**src/rtl/pow2_scaler_pipe_if.sv**
```systemverilog
// Handshake bundle for pow2_scaler_pipe.
// The producer side (in_*) and consumer side (out_*) share one interface.
// The slave modport is the scaler's view and the master modport is the environment's view.
`timescale 1ns/1ps

interface pow2_scaler_pipe_if #(
    parameter int WIDTH = 32,
    parameter int SHW   = 5
);
    logic             in_valid;
    logic             in_ready;
    logic [WIDTH-1:0] in_data;
    logic [SHW-1:0]   in_shamt;
    logic             in_signed;
    logic             out_valid;
    logic             out_ready;
    logic [WIDTH-1:0] out_data;
    logic             out_ovf;

    modport slave (
        input  in_valid, in_data, in_shamt, in_signed, out_ready,
        output in_ready, out_valid, out_data, out_ovf
    );

    modport master (
        output in_valid, in_data, in_shamt, in_signed, out_ready,
        input  in_ready, out_valid, out_data, out_ovf
    );
endinterface

```
**src/rtl/pow2_scaler_pipe.sv**
```systemverilog
// pow2_scaler_pipe: pipelined multiply-by-2^k with signed/unsigned overflow detection.
// All arithmetic happens when a beat is captured into stage 0.
// Stages 1..STAGES-1 only delay the result.
// in_ready is combinational from out_ready through the stage chain, so a full pipe
// can accept one beat and emit one beat in the same cycle.
// Optional macro SCALER_SATURATE_EN: when an overflow occurs, the result saturates
// instead of wrapping. This happens inside stage 0 and leaves the latency unchanged.
`timescale 1ns/1ps

module pow2_scaler_pipe #(
    parameter int WIDTH  = 32,
    parameter int SHW    = 5,
    parameter int STAGES = 2
) (
    input  logic                  clk,
    input  logic                  rst,
    pow2_scaler_pipe_if.slave     bus
);

    localparam int               LAST = STAGES - 1;
    localparam logic [WIDTH-1:0] ZERO = {WIDTH{1'b0}};
    localparam logic [WIDTH-1:0] ONES = {WIDTH{1'b1}};

    logic [STAGES-1:0]            r_valid;
    logic [STAGES-1:0]            r_ovf;
    logic [STAGES-1:0][WIDTH-1:0] r_data;
    logic [STAGES-1:0]            w_load;
    logic [WIDTH-1:0]             w_res_data;
    logic                         w_res_ovf;

    // Returns {ovf, result} for d * 2^k.
    // In the default build, result is the wrapped product.
    // With saturation enabled, result is the saturated value whenever ovf is set.
    function automatic logic [WIDTH:0] scale_beat(
        input logic [WIDTH-1:0] d,
        input logic [SHW-1:0]   k,
        input logic             is_signed
    );
        logic [31:0]      kk;
        logic [WIDTH-1:0] wrapped;
        logic [WIDTH-1:0] lost_u;
        logic [WIDTH-1:0] top_s;
        logic [WIDTH-1:0] res;
        logic             ovf;
        kk     = 32'(k);
        lost_u = ZERO;
        top_s  = ZERO;
        if (kk == 32'd0) begin
            wrapped = d;
            ovf     = 1'b0;
        end else if (kk >= 32'(WIDTH)) begin
            // Every bit is shifted out, so any nonzero operand overflows in both modes.
            wrapped = ZERO;
            ovf     = (d != ZERO);
        end else begin
            wrapped = d << kk;
            // Unsigned: these are the bits pushed past the MSB.
            lost_u  = d >> (32'(WIDTH) - kk);
            // Signed: arithmetic-shift the top k+1 bits down to the bottom.
            // They must be all zeros or all ones.
            top_s   = $signed(d) >>> (32'(WIDTH) - 32'd1 - kk);
            if (is_signed) begin
                ovf = (top_s != ZERO) && (top_s != ONES);
            end else begin
                ovf = (lost_u != ZERO);
            end
        end
        res = wrapped;
`ifdef SCALER_SATURATE_EN
        if (ovf) begin
            if (!is_signed) begin
                res = ONES;
            end else if (d[WIDTH-1]) begin
                res = {1'b1, {(WIDTH-1){1'b0}}};
            end else begin
                res = {1'b0, {(WIDTH-1){1'b1}}};
            end
        end else begin
            res = wrapped;
        end
`endif
        return {ovf, res};
    endfunction

    assign {w_res_ovf, w_res_data} = scale_beat(bus.in_data, bus.in_shamt, bus.in_signed);

    // Stage i may load when out_ready is high, or when stage i or some later stage holds a bubble.
    always_comb begin
        logic v_full;
        v_full = 1'b1;
        w_load = {STAGES{1'b0}};
        for (int i = LAST; i >= 0; i--) begin
            v_full    = v_full & r_valid[i];
            w_load[i] = !v_full | bus.out_ready;
        end
    end

    assign bus.in_ready  = w_load[0];
    assign bus.out_valid = r_valid[LAST];
    assign bus.out_data  = r_data[LAST];
    assign bus.out_ovf   = r_ovf[LAST];

    // Stage registers: capture into stage 0 and shift forward on advance, otherwise hold.
    always_ff @(posedge clk or posedge rst) begin
        if (rst) begin
            r_valid <= {STAGES{1'b0}};
            r_ovf   <= {STAGES{1'b0}};
            r_data  <= {STAGES{ZERO}};
        end else begin
            for (int i = LAST; i >= 1; i--) begin
                if (w_load[i]) begin
                    r_valid[i] <= r_valid[i-1];
                    if (r_valid[i-1]) begin
                        r_data[i] <= r_data[i-1];
                        r_ovf[i]  <= r_ovf[i-1];
                    end
                end
            end
            if (w_load[0]) begin
                r_valid[0] <= bus.in_valid;
                if (bus.in_valid) begin
                    r_data[0] <= w_res_data;
                    r_ovf[0]  <= w_res_ovf;
                end
            end
        end
    end

endmodule
```
**src/flat_wrapper.sv**
```systemverilog
// flat-port wrapper written by rule: the top's interface ports become plain ports
module pow2_scaler_pipe_flat 
#(
    parameter int WIDTH  = 32,
    parameter int SHW    = 5,
    parameter int STAGES = 2
)
  (clk, rst, bus_in_valid, bus_in_data, bus_in_shamt, bus_in_signed, bus_out_ready, bus_in_ready, bus_out_valid, bus_out_data, bus_out_ovf);
  pow2_scaler_pipe_if #(.WIDTH(WIDTH), .SHW(SHW)) bus_i ();
  input  logic clk;
  input  logic rst;
  input wire logic [$bits(bus_i.in_valid)-1:0] bus_in_valid;
  input wire logic [$bits(bus_i.in_data)-1:0] bus_in_data;
  input wire logic [$bits(bus_i.in_shamt)-1:0] bus_in_shamt;
  input wire logic [$bits(bus_i.in_signed)-1:0] bus_in_signed;
  input wire logic [$bits(bus_i.out_ready)-1:0] bus_out_ready;
  output wire logic [$bits(bus_i.in_ready)-1:0] bus_in_ready;
  output wire logic [$bits(bus_i.out_valid)-1:0] bus_out_valid;
  output wire logic [$bits(bus_i.out_data)-1:0] bus_out_data;
  output wire logic [$bits(bus_i.out_ovf)-1:0] bus_out_ovf;
  assign bus_i.in_valid = bus_in_valid;
  assign bus_i.in_data = bus_in_data;
  assign bus_i.in_shamt = bus_in_shamt;
  assign bus_i.in_signed = bus_in_signed;
  assign bus_i.out_ready = bus_out_ready;
  assign bus_in_ready = bus_i.in_ready;
  assign bus_out_valid = bus_i.out_valid;
  assign bus_out_data = bus_i.out_data;
  assign bus_out_ovf = bus_i.out_ovf;
  pow2_scaler_pipe #(.WIDTH(WIDTH), .SHW(SHW), .STAGES(STAGES)) u_core (.clk(clk), .rst(rst), .bus(bus_i));
endmodule
```
**config.mk**
```make
export PLATFORM = asap7
export DESIGN_NAME = pow2_scaler_pipe_flat
export DESIGN_NICKNAME = d
export VERILOG_FILES = /design/src/rtl/pow2_scaler_pipe_if.sv /design/src/rtl/pow2_scaler_pipe.sv /design/src/flat_wrapper.sv
export SDC_FILE = /design/constraint.sdc
export NUM_CORES = 1
export LEC_CHECK = 0
export ABC_CLOCK_PERIOD_IN_PS = 610
export BUFFER_PORTS_ARGS = -buffer_cell BUFx3_ASAP7_75t_R
export CORE_AREA = 1 1 19.8 18.1
export CORNER = WC
export DETAILED_ROUTE_END_ITERATION = 8
export DIE_AREA = 0 0 20.8 19.1
export GPL_TIMING_DRIVEN = 0
export PLACE_DENSITY = 0.59
export SKIP_LAST_GASP = 1
export SYNTH_ARGS = -nofsm -noshare
export SYNTH_HDL_FRONTEND = slang
export SYNTH_SLANG_ARGS = --single-unit
```
**constraint.sdc**
```tcl
# times in ps, capacitances in fF
create_clock -name clk -period 610 [get_ports clk]
set_input_delay 61 -clock clk [delete_from_list [all_inputs] [get_ports clk]]
set_output_delay 61 -clock clk [all_outputs]
set_load 5 [all_outputs]
```
### Yosys cells after proc, flatten, opt, wreduce, memory -nomap -nowiden

Cells that the tools add are included.

| word-level totals | value |
|---|---|
| flip-flop bits (word level) | 68 |
| bits in latches | 0 |
| bits in writable memories | 0 |
| bits in read-only memories | 0 |
| input bits | 42 |
| output and inout bits | 35 |
| word-level logic and storage cells | 26 |
| memories kept | 0 |

| cells by class | value |
|---|---|
| add/subtract/negate cells | 2 |
| multiply operators | 0 |
| div/mod/pow operators | 0 |
| magnitude comparators | 0 |
| eq/ne operators | 1 |
| shift-type cells | 3 |
| mux-type cells | 3 |
| bitwise gates (word level) | 3 |
| reduce and logical (&&, ||, !) cells | 8 |

Operator list:

| cell | count |
|---|---|
| 32-bit nonzero test | 2 |
| 32-bit 2-to-1 mux | 1 |
| 32-bit != test (second input constant) | 1 |
| 32-bit by 5-bit << shifter with 32-bit output | 1 |
| 32-bit by 32-bit >> shifter with 32-bit output | 1 |
| 32-bit by 32-bit >>> shifter with 32-bit output | 1 |
| 6-bit by 5-bit subtractor with 7-bit output (first input constant) | 1 |
| 5-bit by 5-bit subtractor with 6-bit output (first input constant) | 1 |
| 5-bit zero test | 1 |
| 2-bit AND reduction | 2 |
| 1-bit zero test | 2 |
| 1-bit 2-to-1 mux | 2 |
| 1-bit bitwise OR | 2 |
| 1-bit bitwise AND | 1 |
| 1-bit logical AND | 1 |

### Depth between registers and ports, before layout

Gate-level depths: netlist of the first run.

| logic depth | value |
|---|---|
| depth in word-level cells | 6 |
| gate-level depth with buffers | 13 |
| mapped depth without buffers | 9 |

### Worst setup path before layout of the first run

Ideal clock, no wire load.

| path | value |
|---|---|
| kind | input -> register |
| start | input port bus_in_shamt[0] |
| end | register u_core.r_ovf[0] |
| arrival time | 569.6 ps |
| data required time | 596.2 ps |
| setup slack | 26.6 ps |
| stages on the path | 12 |
| buffers on the path | 3 |
| path through | BUFx6f BUFx12f BUFx3 NAND2x1 AOI21x1 AO222x2 AO22x1 OA222x2 OR3x1 OR4x1 OA31x2 AO222x2 |

| between the ends | value |
|---|---|
| word-level cells in the longest chain between the ends | 6 |
| elaborated cells on any way between the ends | 11 |
| those cells by class | add/sub (2); eq/ne (1); shift (2); mux (2); reduce/logical (4) |

Ends and longest elaborated chain:

| item | line | text |
|---|---|---|
| start: declaration | flat_wrapper.sv:14 | `input wire logic [$bits(bus_i.in_shamt)-1:0] bus_in_shamt;` |
| 5-bit by 5-bit subtractor with 6-bit output | pow2_scaler_pipe.sv:61 | `top_s = $signed(d) >>> (32'(WIDTH) - 32'd1 - kk);` |
| 32-bit by 32-bit >>> shifter with 32-bit output | pow2_scaler_pipe.sv:61 |  |
| 32-bit != test / 32-bit nonzero test (equally long branches) | pow2_scaler_pipe.sv:63 | `ovf = (top_s != ZERO) && (top_s != ONES);` |
| 1-bit logical AND | pow2_scaler_pipe.sv:63 |  |
| 1-bit 2-to-1 mux | pow2_scaler_pipe.sv:62 | `if (is_signed) begin` |
| 1-bit 2-to-1 mux * | pow2_scaler_pipe.sv:48 | `if (kk == 32'd0) begin` |
| end signal: assignment | pow2_scaler_pipe.sv:107 | `r_ovf <= {STAGES{1'b0}};` |
| end signal: indexed assignment | pow2_scaler_pipe.sv:115 | `r_ovf[i] <= r_ovf[i-1];` |
| end signal: assignment | pow2_scaler_pipe.sv:123 | `r_ovf[0] <= w_res_ovf;` |
| end: declaration | pow2_scaler_pipe.sv:25 | `logic [STAGES-1:0] r_ovf;` |

Every way passes the cells marked *; elsewhere a longest branch is shown, timed or not.
A chain may end at the register's enable or synchronous reset.

### Final worst setup path of the first run

| path | value |
|---|---|
| start | input port bus_in_shamt[1] |
| end | register u_core.r_ovf[0] |

The elaborated chain is that of the path after synthesis.

==> results of run 1 <==
-- where the power goes --
part           internal (mW)  switching (mW)  total [mW]
logic                 0.0993           0.119       0.219
clock network         0.0393          0.0349      0.0743
registers              0.111         0.00831       0.119
-- final timing paths --
| kind | start | end | slack, ps | cells past startpoint |
|---|---|---|---|---|
| max | bus_in_shamt[1] | u_core.r_ovf[0] | 42 | 11 |
| min | rst | u_core.r_valid[1] | 13 | 3 |
| max reg2reg | u_core.r_valid[0] | u_core.r_data[12] | 123 | 8 |
| min reg2reg | u_core.r_data[1] | u_core.r_data[1] | 86 | 1 |
| max in group asynchronous | rst | u_core.r_data[1] | 447 | 5 |
| min in group clk | bus_in_valid | u_core.r_valid[0] | 21 | 4 |
-- metal layers --
layer | wire, um | vias up | share of wire [%]
M7 | 0 | - | 0
M6 | 0 | 0 | 0
M4 | 426 | 51 | 13
M1 | - | 3560 | -
M2 | 1255 | 5334 | 38
M3 | 1542 | 803 | 47
M5 | 56 | 0 | 1.7
-- sequential cells by signal, summed over array words and instances, names as in the netlist --
signal,flops
u_core.bus.out_data,32
u_core.r_data,32
u_core.r_ovf,2
u_core.r_valid,2
-- synth_stat cells, drive strengths merged (5+ instances only) --
master and count:
OA22 7, OA33 5, INV 87, BUF 108, AND3 11, AO22 25, OAI21 15, AND2 43
AO32 8, NAND2 85, AND4 9, OA211 79, OA21 81, AOI21 29, OR3 41, AO21 65
OR4 10, OAI22 15, OA31 6, NOR2 22, DFFASRHQN 68, OA222 5, AOI211 12, AO221 17
OR2 19
-- area by class of cell --
| class | instances | area (um2) |
|---|---|---|
| Inverter | 87 | 3.878 |
| Clock inverter | 2 | 0.1750 |
| Fill cell | 1706 | 193.9 |
| Buffer | 108 | 8.267 |
| Clock buffer | 13 | 1.604 |
| Multi-Input combinational cell | 648 | 71.31 |
| Tie cell | 68 | 2.974 |
| Timing Repair Buffer | 78 | 7.173 |
| Tap cell | 126 | 3.674 |
| Sequential cell | 68 | 25.78 |
-- stage by stage --
step                      utilization [%]  cells  hold WS [ps]
final                               39.17   1198         13.26
after global routing                39.17   1198         11.19
after CTS                           39.14   1197         1.155
after detailed placement            38.52   1179         79.61
after global placement              38.32   1177         79.20
after floorplan                         -    979         53.52
-- cells by family (layout without fill, tap and decap cells) --
group / count (synthesis) / count (layout) / share of synthesized area (%)
compound gates: 391 / 391 / 43.53
buf+inv: 195 / 288 / 11.09
flops: 68 / 68 / 23.60
other cells: 1 / 68 / 0.04004
xor+xnor: 2 / 2 / 0.2936
simple gates: 255 / 255 / 21.45
-- worst reg2reg max path, delay by kind of cell, from the launching register on --
family / cells / stage delay (ps)
AO/OA/AOI/OAI: 2 / 99
flip-flops: 1 / 89
buffers and inverters: 3 / 128
AND/OR/NAND/NOR: 3 / 163
==> results summary, run 1 <==
No sink is reached through more buffers than the 2 on the longest clock path. STA puts the critical path data arrival time at approximately 650 ps. TritonCTS built the clock tree. After synthesis the netlist holds a flip-flop and latch count of 68. For this run, the number of Yosys warnings is 1.

The count of final max-slew check failures came out at 0. The run finished with clean final reports. The number of detailed-routing iterations run before antenna repair is 5. STA classifies the critical path startpoint as a primary input.

The die span in y is 19.10 um. The critical path endpoint category is a register. The half-perimeter wire length of the detailed placement result is 2.663 mm. The global-route wire length before repair is 4.870 mm.

The library cell used most frequently in the layout, excluding fill and tap cells, is BUFx2_ASAP7_75t_R. The final layout contains routed wiring with a total length of roughly 3.3 mm. Yosys attributes the largest share of cell area to DFFASRHQNx1_ASAP7_75t_R (24%), OA211x2_ASAP7_75t_R (8.4%), OA21x2_ASAP7_75t_R (7.6%). The finished cells cover 124.8 um2. The minimum clock period after layout came out at about 570 ps.

Setup repair after global routing left no endpoint under its margin. Once the clock tree was built, the setup fixing pass inserted 0 buffers. The count of antenna-violating nets left after detailed routing is 0. In the synthesized netlist the dominant register cell turns out to be DFFASRHQNx1_ASAP7_75t_R. The critical path is of the primary input to register type. After clock tree synthesis, the clock-pin slew on the worst setup and hold paths is 34 ps. The library cells used most frequently in the layout, excluding fill and tap cells, are BUFx2_ASAP7_75t_R (106), INVx1_ASAP7_75t_R (84), NAND2x1_ASAP7_75t_R (84).

In this run the tightest slew margin relative to its limit is 56.87%. The total routing resource utilization after global routing came out at 9.776%. The sink count of the clock tree came out at around 70.

The count of instances resized after the clock tree is built is 0. The quantity of I/O buffers inserted on ports is 72. The ratio of total power to cell area came out at approximately 3300 mW/mm2.

In the synthesized netlist the async set-or-reset flop fraction comes to 100.0%. The worst-case setup margin in the final layout is 41.58 ps. For this run the aggregate overflow at the end of global routing stands at 0.

Each instance of the synthesized netlist takes up on average 0.1198 um2. Relative to the synthesized area, the layout overhead comes to 14.27%. The post-route clock period utilization came out at 93.18%. The number of vias after detailed routing is about 9700. The combined area of all synthesized cells is 109.2 um2. The kind of cell with the highest combined delay along the critical path is compound AO/OA/AOI/OAI gates. The area share of the leading cell type in the synthesized netlist is 23.60%. Summed over all failing endpoints, the final setup total negative slack is 0 ps. The power after layout came out at 412.6 uW. Among the stages of the critical path, the cell type that occurs most often is BUFx2_ASAP7_75t_R. On the critical path, the stage with the largest delay is an instance of BUFx2_ASAP7_75t_R. The routability-driven placement congestion ratio came out at between 0.6 and 0.7. The global-route track usage on M3 is 19.29%. The highest ir drop seen on vdd came out at 1.444 mV. Walking the worst path, the cells encountered are BUFx3 -> BUFx2 -> BUFx2 -> BUFx2 -> AO21x1 -> AND5x1 -> AOI21x1 -> OA22x2 -> OA211x2 -> OR3x1 -> AO222x2. STA puts the critical path data required time at 688 ps.

The floorplan core area is 318.7 um2. The buffering stage count on the worst path with inverters included is 4. Global routing used 2.718% of the available M4 tracks. Along the worst path, the maximum fanout reaches 10.

The post-place instance area is 122.8 um2. The initial utilization of the core area, before any placement, comes to 34.28%. Across the routed clock network, the largest skew measured is 6.836 ps.

The horizontal die dimension came out at 20.80 um. The final routed DRC violation total came out at 0. The cell sitting at the root of the clock tree is a BUFx4_ASAP7_75t_R. Static timing analysis puts the maximum clock frequency at 1759 MHz. Summed over all instances, the cell type with the most area after synthesis is DFFASRHQNx1_ASAP7_75t_R.

The worst slack after detailed placement is -37.54 ps. Sequential cells were found to cover 23.60% of the synthesized design area. The insertion delay to the later sink of the worst-skew pair is 90 ps.

The number of setup violations in the final report came out at 0. The largest stage delay on the critical path is 76 ps. The H-tree was split into 3 levels. The number of global-route vias before repair is 8328. The net count of the finished layout is 1110. For this block, the initial DRC count from the detailed router was 392. The TritonCTS buffer count came out at 9. The number of standard-cell rows in the floorplan came out at 63.

After global routing, the most crowded layer is M2. The die area is 397.3 um2. The analysis attributes to cell leakage a power of ~1200 nW. The type of the tightest min-delay check is primary input to asynchronous set/reset pin. Counting distinct cell types in the post-synthesis netlist gives 44. Synthesis handed over a netlist of a little over 900 instances. Across the run, the number of max-cap violations was 0. The average routed wire per standard cell is 2.738 um. The measured slew at the worst slew-check pin is ~140 ps. The number of primary I/O pins came out at slightly below 80. The maximum number of pins on one net before global-route repair came out at 25. The M2 usage came out at 23.92%. After clock tree synthesis, the flow added hold-fix buffers numbering 3. The total count of hold-check failures in the final report came to 0. The number of diodes added for antenna fixing is 0.

The average via count per standard cell came out at 8.137. Cells with a size suffix above 1 make up 43.47% of the layout.
(Power assumes the default switching activity.)
==> inputs of run 2 (changes only) <==
==> constraint.sdc (replaced) <==
# times in ps, capacitances in fF
create_clock -name clk -period 610 [get_ports clk]
set_input_delay 152.5 -clock clk [delete_from_list [all_inputs] [get_ports clk]]
set_output_delay 152.5 -clock clk [all_outputs]
set_load 5 [all_outputs]
==> results summary, run 2 (synthesis results as in run 1) <==
The relative slew slack came out at 58.32%. In this run the worst setup path begins at bus_in_shamt[0]. STA classifies the critical path startpoint as a primary input. The number of primary I/O pins came out at 77. The path with the worst hold slack has its endpoint at u_core.r_valid[1]. At the placement stage, the worst setup path has a slack of -129.9 ps.

The critical path data required time came out at 690 ps. The worst slack on hold paths is 71.89 ps. The wire length after detailed routing is ~3.3 mm. The maximum fanout encountered on the critical timing path came out at 8. The average via count per standard cell is slightly above 8. In this run the clock root is driven by a BUFx4_ASAP7_75t_R.

The routability-driven placement congestion ratio came out at 0.6410. The number of standard-cell rows in the floorplan is 63. The total routing resource utilization after global routing is around a tenth. The cell count of the worst hold path is 2. For this run, the slowest stage of the critical path takes 74 ps.

The number of vias after detailed routing is 9947. The layout-stage area growth over the synthesis result is 15.51%. For this run the aggregate overflow at the end of global routing stands at 0.

Max-cap violations in this run came to 0. The worst-case setup margin in the final layout is -3.285 ps. The cts-stage hold buffer count is 0. The highest ir drop seen on vdd came out at around 1.6 mV. The number of global-route vias before repair came out at 8432. The insertion delay to the later sink of the worst-skew pair came out at 91 ps. The data arrival at the endpoint of the critical path came out at 693 ps. Once layout is complete, the cells apart from fillers number 1201.

The checks that failed: setup timing. For this run, the post-layout net count is 1112. The endpoint identified for the worst register-to-register timing path is u_core.r_data[12]. The flow ran to the end, but the final reports show violations. The total count of hold-check failures in the final report came to 0. Between clock sinks in the finished design, the worst skew comes to between 5 and 6 ps. By startpoint and endpoint, the worst setup path is classified as primary input to register. The buffering stage count on the worst path with inverters included is 2. The number of placed cells counting well taps came out at 1179. Broken down by cell family, the worst path's largest delay share belongs to compound AO/OA/AOI/OAI gates. The number of detailed-routing iterations run before antenna repair is 4. The post-route clock period utilization is 100.5%. The first global-routing pass estimated 4.859 mm of wire.

For this design, the slowest cell found on the critical path is OR5x1_ASAP7_75t_R. The worst hold path belongs to the class primary input to register. The critical path endpoint category is a register.

The ratio of total power to cell area is about 3300 mW/mm2. The TritonCTS buffer count came out at 9. The deepest level of the CTS H-tree is 3. The starting density of the core is 34.28%. Setup violations remaining at the end of the flow were counted as 1.

The count of antenna-violating nets left after detailed routing is 0. In this run the critical register-to-register path is launched from u_core.r_valid[0]. The number of diodes added for antenna fixing is 0. The count of final max-slew check failures was 0. The final routed DRC violation total is 0. In this run the horizontal extent of the chip is 20.80 um. The worst reg-to-reg path cell count came out at 8. The half-perimeter wire length of the detailed placement result came out at 2.631 mm. The floorplan core area came out at ~320 um2.

The power after layout is 412.2 uW. The worst register-to-register path has a setup slack of 130 ps. The post-route cell area came out at 126.2 um2. The leading cell type in the layout, fill and taps excluded is BUFx2_ASAP7_75t_R. The die area came out at 397.3 um2. The number of violations reported at the end of detailed-routing iteration 0 is between 200 and 300. After clock tree synthesis, the clock-pin slew on the worst setup and hold paths is 30 ps. Leaving out fill and tap cells, the most frequent cells in the layout are BUFx2_ASAP7_75t_R (94), INVx1_ASAP7_75t_R (84), BUFx3_ASAP7_75t_R (83). The fraction of final layout cells sized beyond drive strength 1 came out at 44.19%. The measured slew at the worst slew-check pin came out at 133.4 ps. Counting every sink on the clock net gives 68. The startpoint identified for the worst hold timing path is bus_out_ready. The post-place instance area came out at ~120 um2. The maximum clock path buffer count came out at 2.

The minimum clock period after layout is 613.3 ps. Summed over all cells, the static leakage comes to 1206 nW. The average routed wire per standard cell came out at roughly 2.7 um.

Port buffering added 72 buffers. Setup repair after global routing left no endpoint under its margin. The maximum number of pins on one net before global-route repair came out at 32. The CTS tree is built. The highest attainable clock frequency came out at around 1600 MHz.

The die span in y is 19.10 um. Walking the worst path, the cells encountered are BUFx12f -> NAND2x1 -> OA21x2 -> BUFx2 -> AOI211x1 -> OR2x2 -> AO221x1 -> OR5x1 -> OR4x1 -> OA31x2 -> AO222x2.
==> run 2: cell types whose count changed in the layout (fill, tap and decap cells not counted), moves of 3 or more <==
cell,before,now
BUFx4f_ASAP7_75t_R,0,3
NAND2x1_ASAP7_75t_R,84,80
BUFx3_ASAP7_75t_R,76,83
BUFx12f_ASAP7_75t_R,2,5
INVx3_ASAP7_75t_R,2,5
BUFx2_ASAP7_75t_R,106,94
NAND2x2_ASAP7_75t_R,1,5
==> run 2: final cells by class <==
type,instances,area (um2)
fill,1688,192.5
multi-input combinational,648,71.63
sequential,68,25.78
buffer,108,9.142
timing repair buffer,80,7.392
inverter,87,3.907
tap,126,3.674
tie,68,2.974
clock buffer,13,1.473
clock inverter,3,0.2187
==> run 2: repair_timing <==
| action | 4_1_cts | 5_1_grt |
|---|---|---|
| setup buffers | 2 | 4 |
| pin swaps | 1 | 3 |
| setup endpoints to repair | 1 | 1 |
| hold endpoints to repair | 0 | 0 |
| resized for setup | 4 | 15 |
==> run 2: layer usage <==
layer	vias to the layer above	track usage (%)	wire, um
M1	3565	-	-
M2	5499	23.92	1231
M3	816	19.19	1552
M4	65	2.198	420
M5	2	2.098	71
M6	0	0	0
M7	-	0	0
==> run 2: report_power, final <==
part	switching (mW)	internal (mW)	leakage (nW)	total [mW]
Clock	0.0352	0.0355	28.4	0.0707
Combinational	0.120	0.102	1010	0.222
Sequential	0.00827	0.111	165	0.119
==> run 2: worst register-to-register path, stage delays in order, from the launching register on <==
cell and delay, ps:
DFFASRHQNx1_ASAP7_75t_R 88, BUFx2_ASAP7_75t_R 55, OR3x1_ASAP7_75t_R 50, BUFx2_ASAP7_75t_R 39, AND2x2_ASAP7_75t_R 43, NAND2x1_ASAP7_75t_R 69, INVx1_ASAP7_75t_R 33, OA211x2_ASAP7_75t_R 65
AO21x1_ASAP7_75t_R 35
==> run 2: worst max-delay path by stage <==
stage	endpoint	slack (ps)	depth (start not counted)
floorplan	u_core.r_ovf[0]	-51	11
global placement	u_core.r_ovf[0]	-131	11
detailed placement	u_core.r_ovf[0]	-130	11
CTS	u_core.r_ovf[0]	1	11
global route	u_core.r_ovf[0]	0.3	11
finish	u_core.r_ovf[0]	-3	11
==> run 2: stage by stage <==
step	setup TNS, ps	util, %
after detailed placement	-667.8	38.74
after CTS	0	39.33
after floorplan	-51.59	-
final	-3.285	39.59
after global placement	-673.5	38.54
after global routing	0	39.59
==> inputs of run 3 (changes only) <==
- BUFFER_PORTS_ARGS: -buffer_cell BUFx3_ASAP7_75t_R -> not set
- DONT_BUFFER_PORTS: not set -> 1
- PLACE_DENSITY: 0.59 -> 0.57
==> results summary, run 3 (synthesis results as in run 1) <==
The final setup TNS came out at -3.030 ps. The worst-case setup margin in the final layout is -3.030 ps. The first global-routing pass estimated 4.864 mm of wire.

The buffering stage count on the worst path with inverters included is 2. The signal on the critical path passes through BUFx12f -> NAND2x1 -> OA21x2 -> BUFx2 -> AOI211x1 -> OR2x2 -> AO221x1 -> OR5x1 -> OR4x1 -> OA31x2 -> AO222x2. The number of vias after detailed routing is 9598. 0 antenna diodes ended up in the layout. The run finished, with violations left. The number of global-route vias before repair came out at 8198. The number of detailed-routing iterations run before antenna repair is 4. Across the routed clock network, the largest skew measured is around 5.6 ps. The buffer cell driving the clock tree root is BUFx4_ASAP7_75t_R. The count of final max-slew check failures came out at 0. The die area came out at 397.3 um2. The sink count of the clock tree is 68. The core region is around 320 um2. The later pin in the worst-skew pair is clocked with a latency of slightly below 90 ps. The leakage component of the power came out at 1106 nW.

The M4 routed wirelength is 442 um. The post-route cell area is approximately 120 um2. The total routing resource utilization after global routing came out at about a tenth. The worst setup path is of the primary input to register kind.

The checks that failed: setup timing. STA classifies the critical path endpoint as a register. The die span in y is 19.10 um. The worst path in the final design needs a cycle of 613.0 ps, including I/O delays and setup. The average routed wire per standard cell is 2.963 um. The starting density of the core is roughly a third. The highest ir drop seen on vdd is 1.538 mV. The number of setup violations in the final report came out at 1. STA classifies the critical path startpoint as a primary input.

The horizontal die dimension is 20.80 um. For this design, the slowest cell found on the critical path is OR5x1_ASAP7_75t_R. The clock passes through at most 2 buffers. The layout-stage area growth over the synthesis result is 9.796%.

The power after layout is ~400 uW. The average via count per standard cell is 8.516. The post-route clock period utilization is 100.5%.

Clock-pin slew was measured on the worst setup and hold paths at 32 ps. The max-capacitance violation count is 0. The data arrival at the endpoint of the critical path is 693 ps. The maximum number of pins on one net before global-route repair came out at 30.

The largest stage delay on the critical path is 72 ps. The deepest level of the CTS H-tree is 3. The routability-driven placement congestion ratio is 0.6526.

Broken down by cell family, the worst path's largest delay share belongs to compound AO/OA/AOI/OAI gates. Leaving out fill and tap cells, the most frequent cells in the layout are BUFx2_ASAP7_75t_R (93), INVx1_ASAP7_75t_R (84), OA21x2_ASAP7_75t_R (81). The half-perimeter wire length of the detailed placement result came out at 2.683 mm. The worst slack after detailed placement came out at -102.1 ps. The routed design has 3.339 mm of wire. The final layout contains 1038 nets. Static timing analysis puts the maximum clock frequency at 1631 MHz. The number of logic stages on the critical path including buffering is 11. The post-route netlist has 40.26% of its cells at a drive strength greater than 1. For this run, design rule violations remaining after detail routing come to 0. The relative slew slack is 56.45%. Counting instances, the worst hold path has a depth of 1. The worst slack on hold paths is 46.40 ps. The number of standard-cell rows in the floorplan is 63. The worst reg-to-reg path cell count came out at 8. The measured slew at the worst slew-check pin came out at 139.4 ps.

After detailed placement, the total cell area comes to between 100 and 150 um2. The detailed router finished its first iteration with 333 violations. The CTS tree is built.

Leaving out fill and tap cells, the most frequent cell in the layout is BUFx2_ASAP7_75t_R. The maximum fanout encountered on the critical timing path came out at 8. The remaining global-route overflow is 0. The wire length on M2 is 1.251 mm. The type of the tightest min-delay check is primary input to register. The quantity of I/O buffers inserted on ports is 0. The detailed-routed wire length on M3 is about 1.6 mm. The ratio of total power to cell area is roughly 3400 mW/mm2. The count of antenna-violating nets left after detailed routing is 0. The critical path data required time came out at 690 ps. The number of primary I/O pins came out at 77.

The total count of hold-check failures in the final report came out at 0. Counting the buffers created by CTS gives 9.
==> run 3: cell types whose count changed in the layout (fill, tap and decap cells not counted) <==
cell                 previous run  this run
AO221x1_ASAP7_75t_R            16        14
AO221x2_ASAP7_75t_R             1         3
BUFx10_ASAP7_75t_R              2         4
BUFx12_ASAP7_75t_R              0         1
BUFx16f_ASAP7_75t_R             1         0
BUFx2_ASAP7_75t_R              94        93
BUFx3_ASAP7_75t_R              83        12
BUFx4f_ASAP7_75t_R              3         0
BUFx8_ASAP7_75t_R               0         1
INVx3_ASAP7_75t_R               5         2
INVx4_ASAP7_75t_R               1         2
==> run 3: cell type report <==
cell class | instances | area [um2]
tie cells | 68 | 2.974
multi-input cells | 648 | 71.66
clock buffers | 15 | 1.983
well taps | 126 | 3.674
plain buffers | 108 | 9.025
flip-flops and latches | 68 | 25.78
fillers | 1643 | 198.8
inverters | 87 | 3.907
repair buffers | 6 | 0.8602
clock inverters | 1 | 0.08748
==> run 3: metal layers <==
metal | part of all wire [%] | global-route usage [%]
M2 | 37 | 24.00
M3 | 47 | 19.34
M4 | 13 | 2.776
M5 | 2.1 | 1.676
M6 | 0 | 0
M7 | 0 | 0
==> run 3: timing repair <==
action / in CTS / in global routing
hold buffers: 0 / 0
setup buffers: 0 / 4
endpoints found under the setup margin: 1 / 1
pin swaps: 1 / 3
gates resized for setup: 2 / 14
==> run 3: worst paths after layout <==
check / start / end / slack, ps
worst max-delay path: bus_in_shamt[0] / u_core.r_ovf[0] / -3
worst min-delay path: bus_out_ready / u_core.r_valid[1] / 46
worst max register to register: u_core.r_valid[0] / u_core.r_data[12] / 104
worst min register to register: u_core.r_data[3] / u_core.r_data[3] / 86
max in group asynchronous: rst / u_core.bus.out_data[3] / 398
min in group asynchronous: rst / u_core.bus.out_data[26] / 59
==> run 3: power breakdown <==
| group | internal (mW) | switching, mW |
|---|---|---|
| logic | 0.0846 | 0.114 |
| clock network | 0.0483 | 0.0359 |
| registers | 0.111 | 0.00838 |
==> run 3: through the flow <==
stage | std cells | utilization [%]
floorplan | 979 | -
global placement | 1105 | 36.57
detailed placement | 1107 | 36.73
CTS | 1123 | 37.39
global route | 1127 | 37.63
finish | 1127 | 37.63
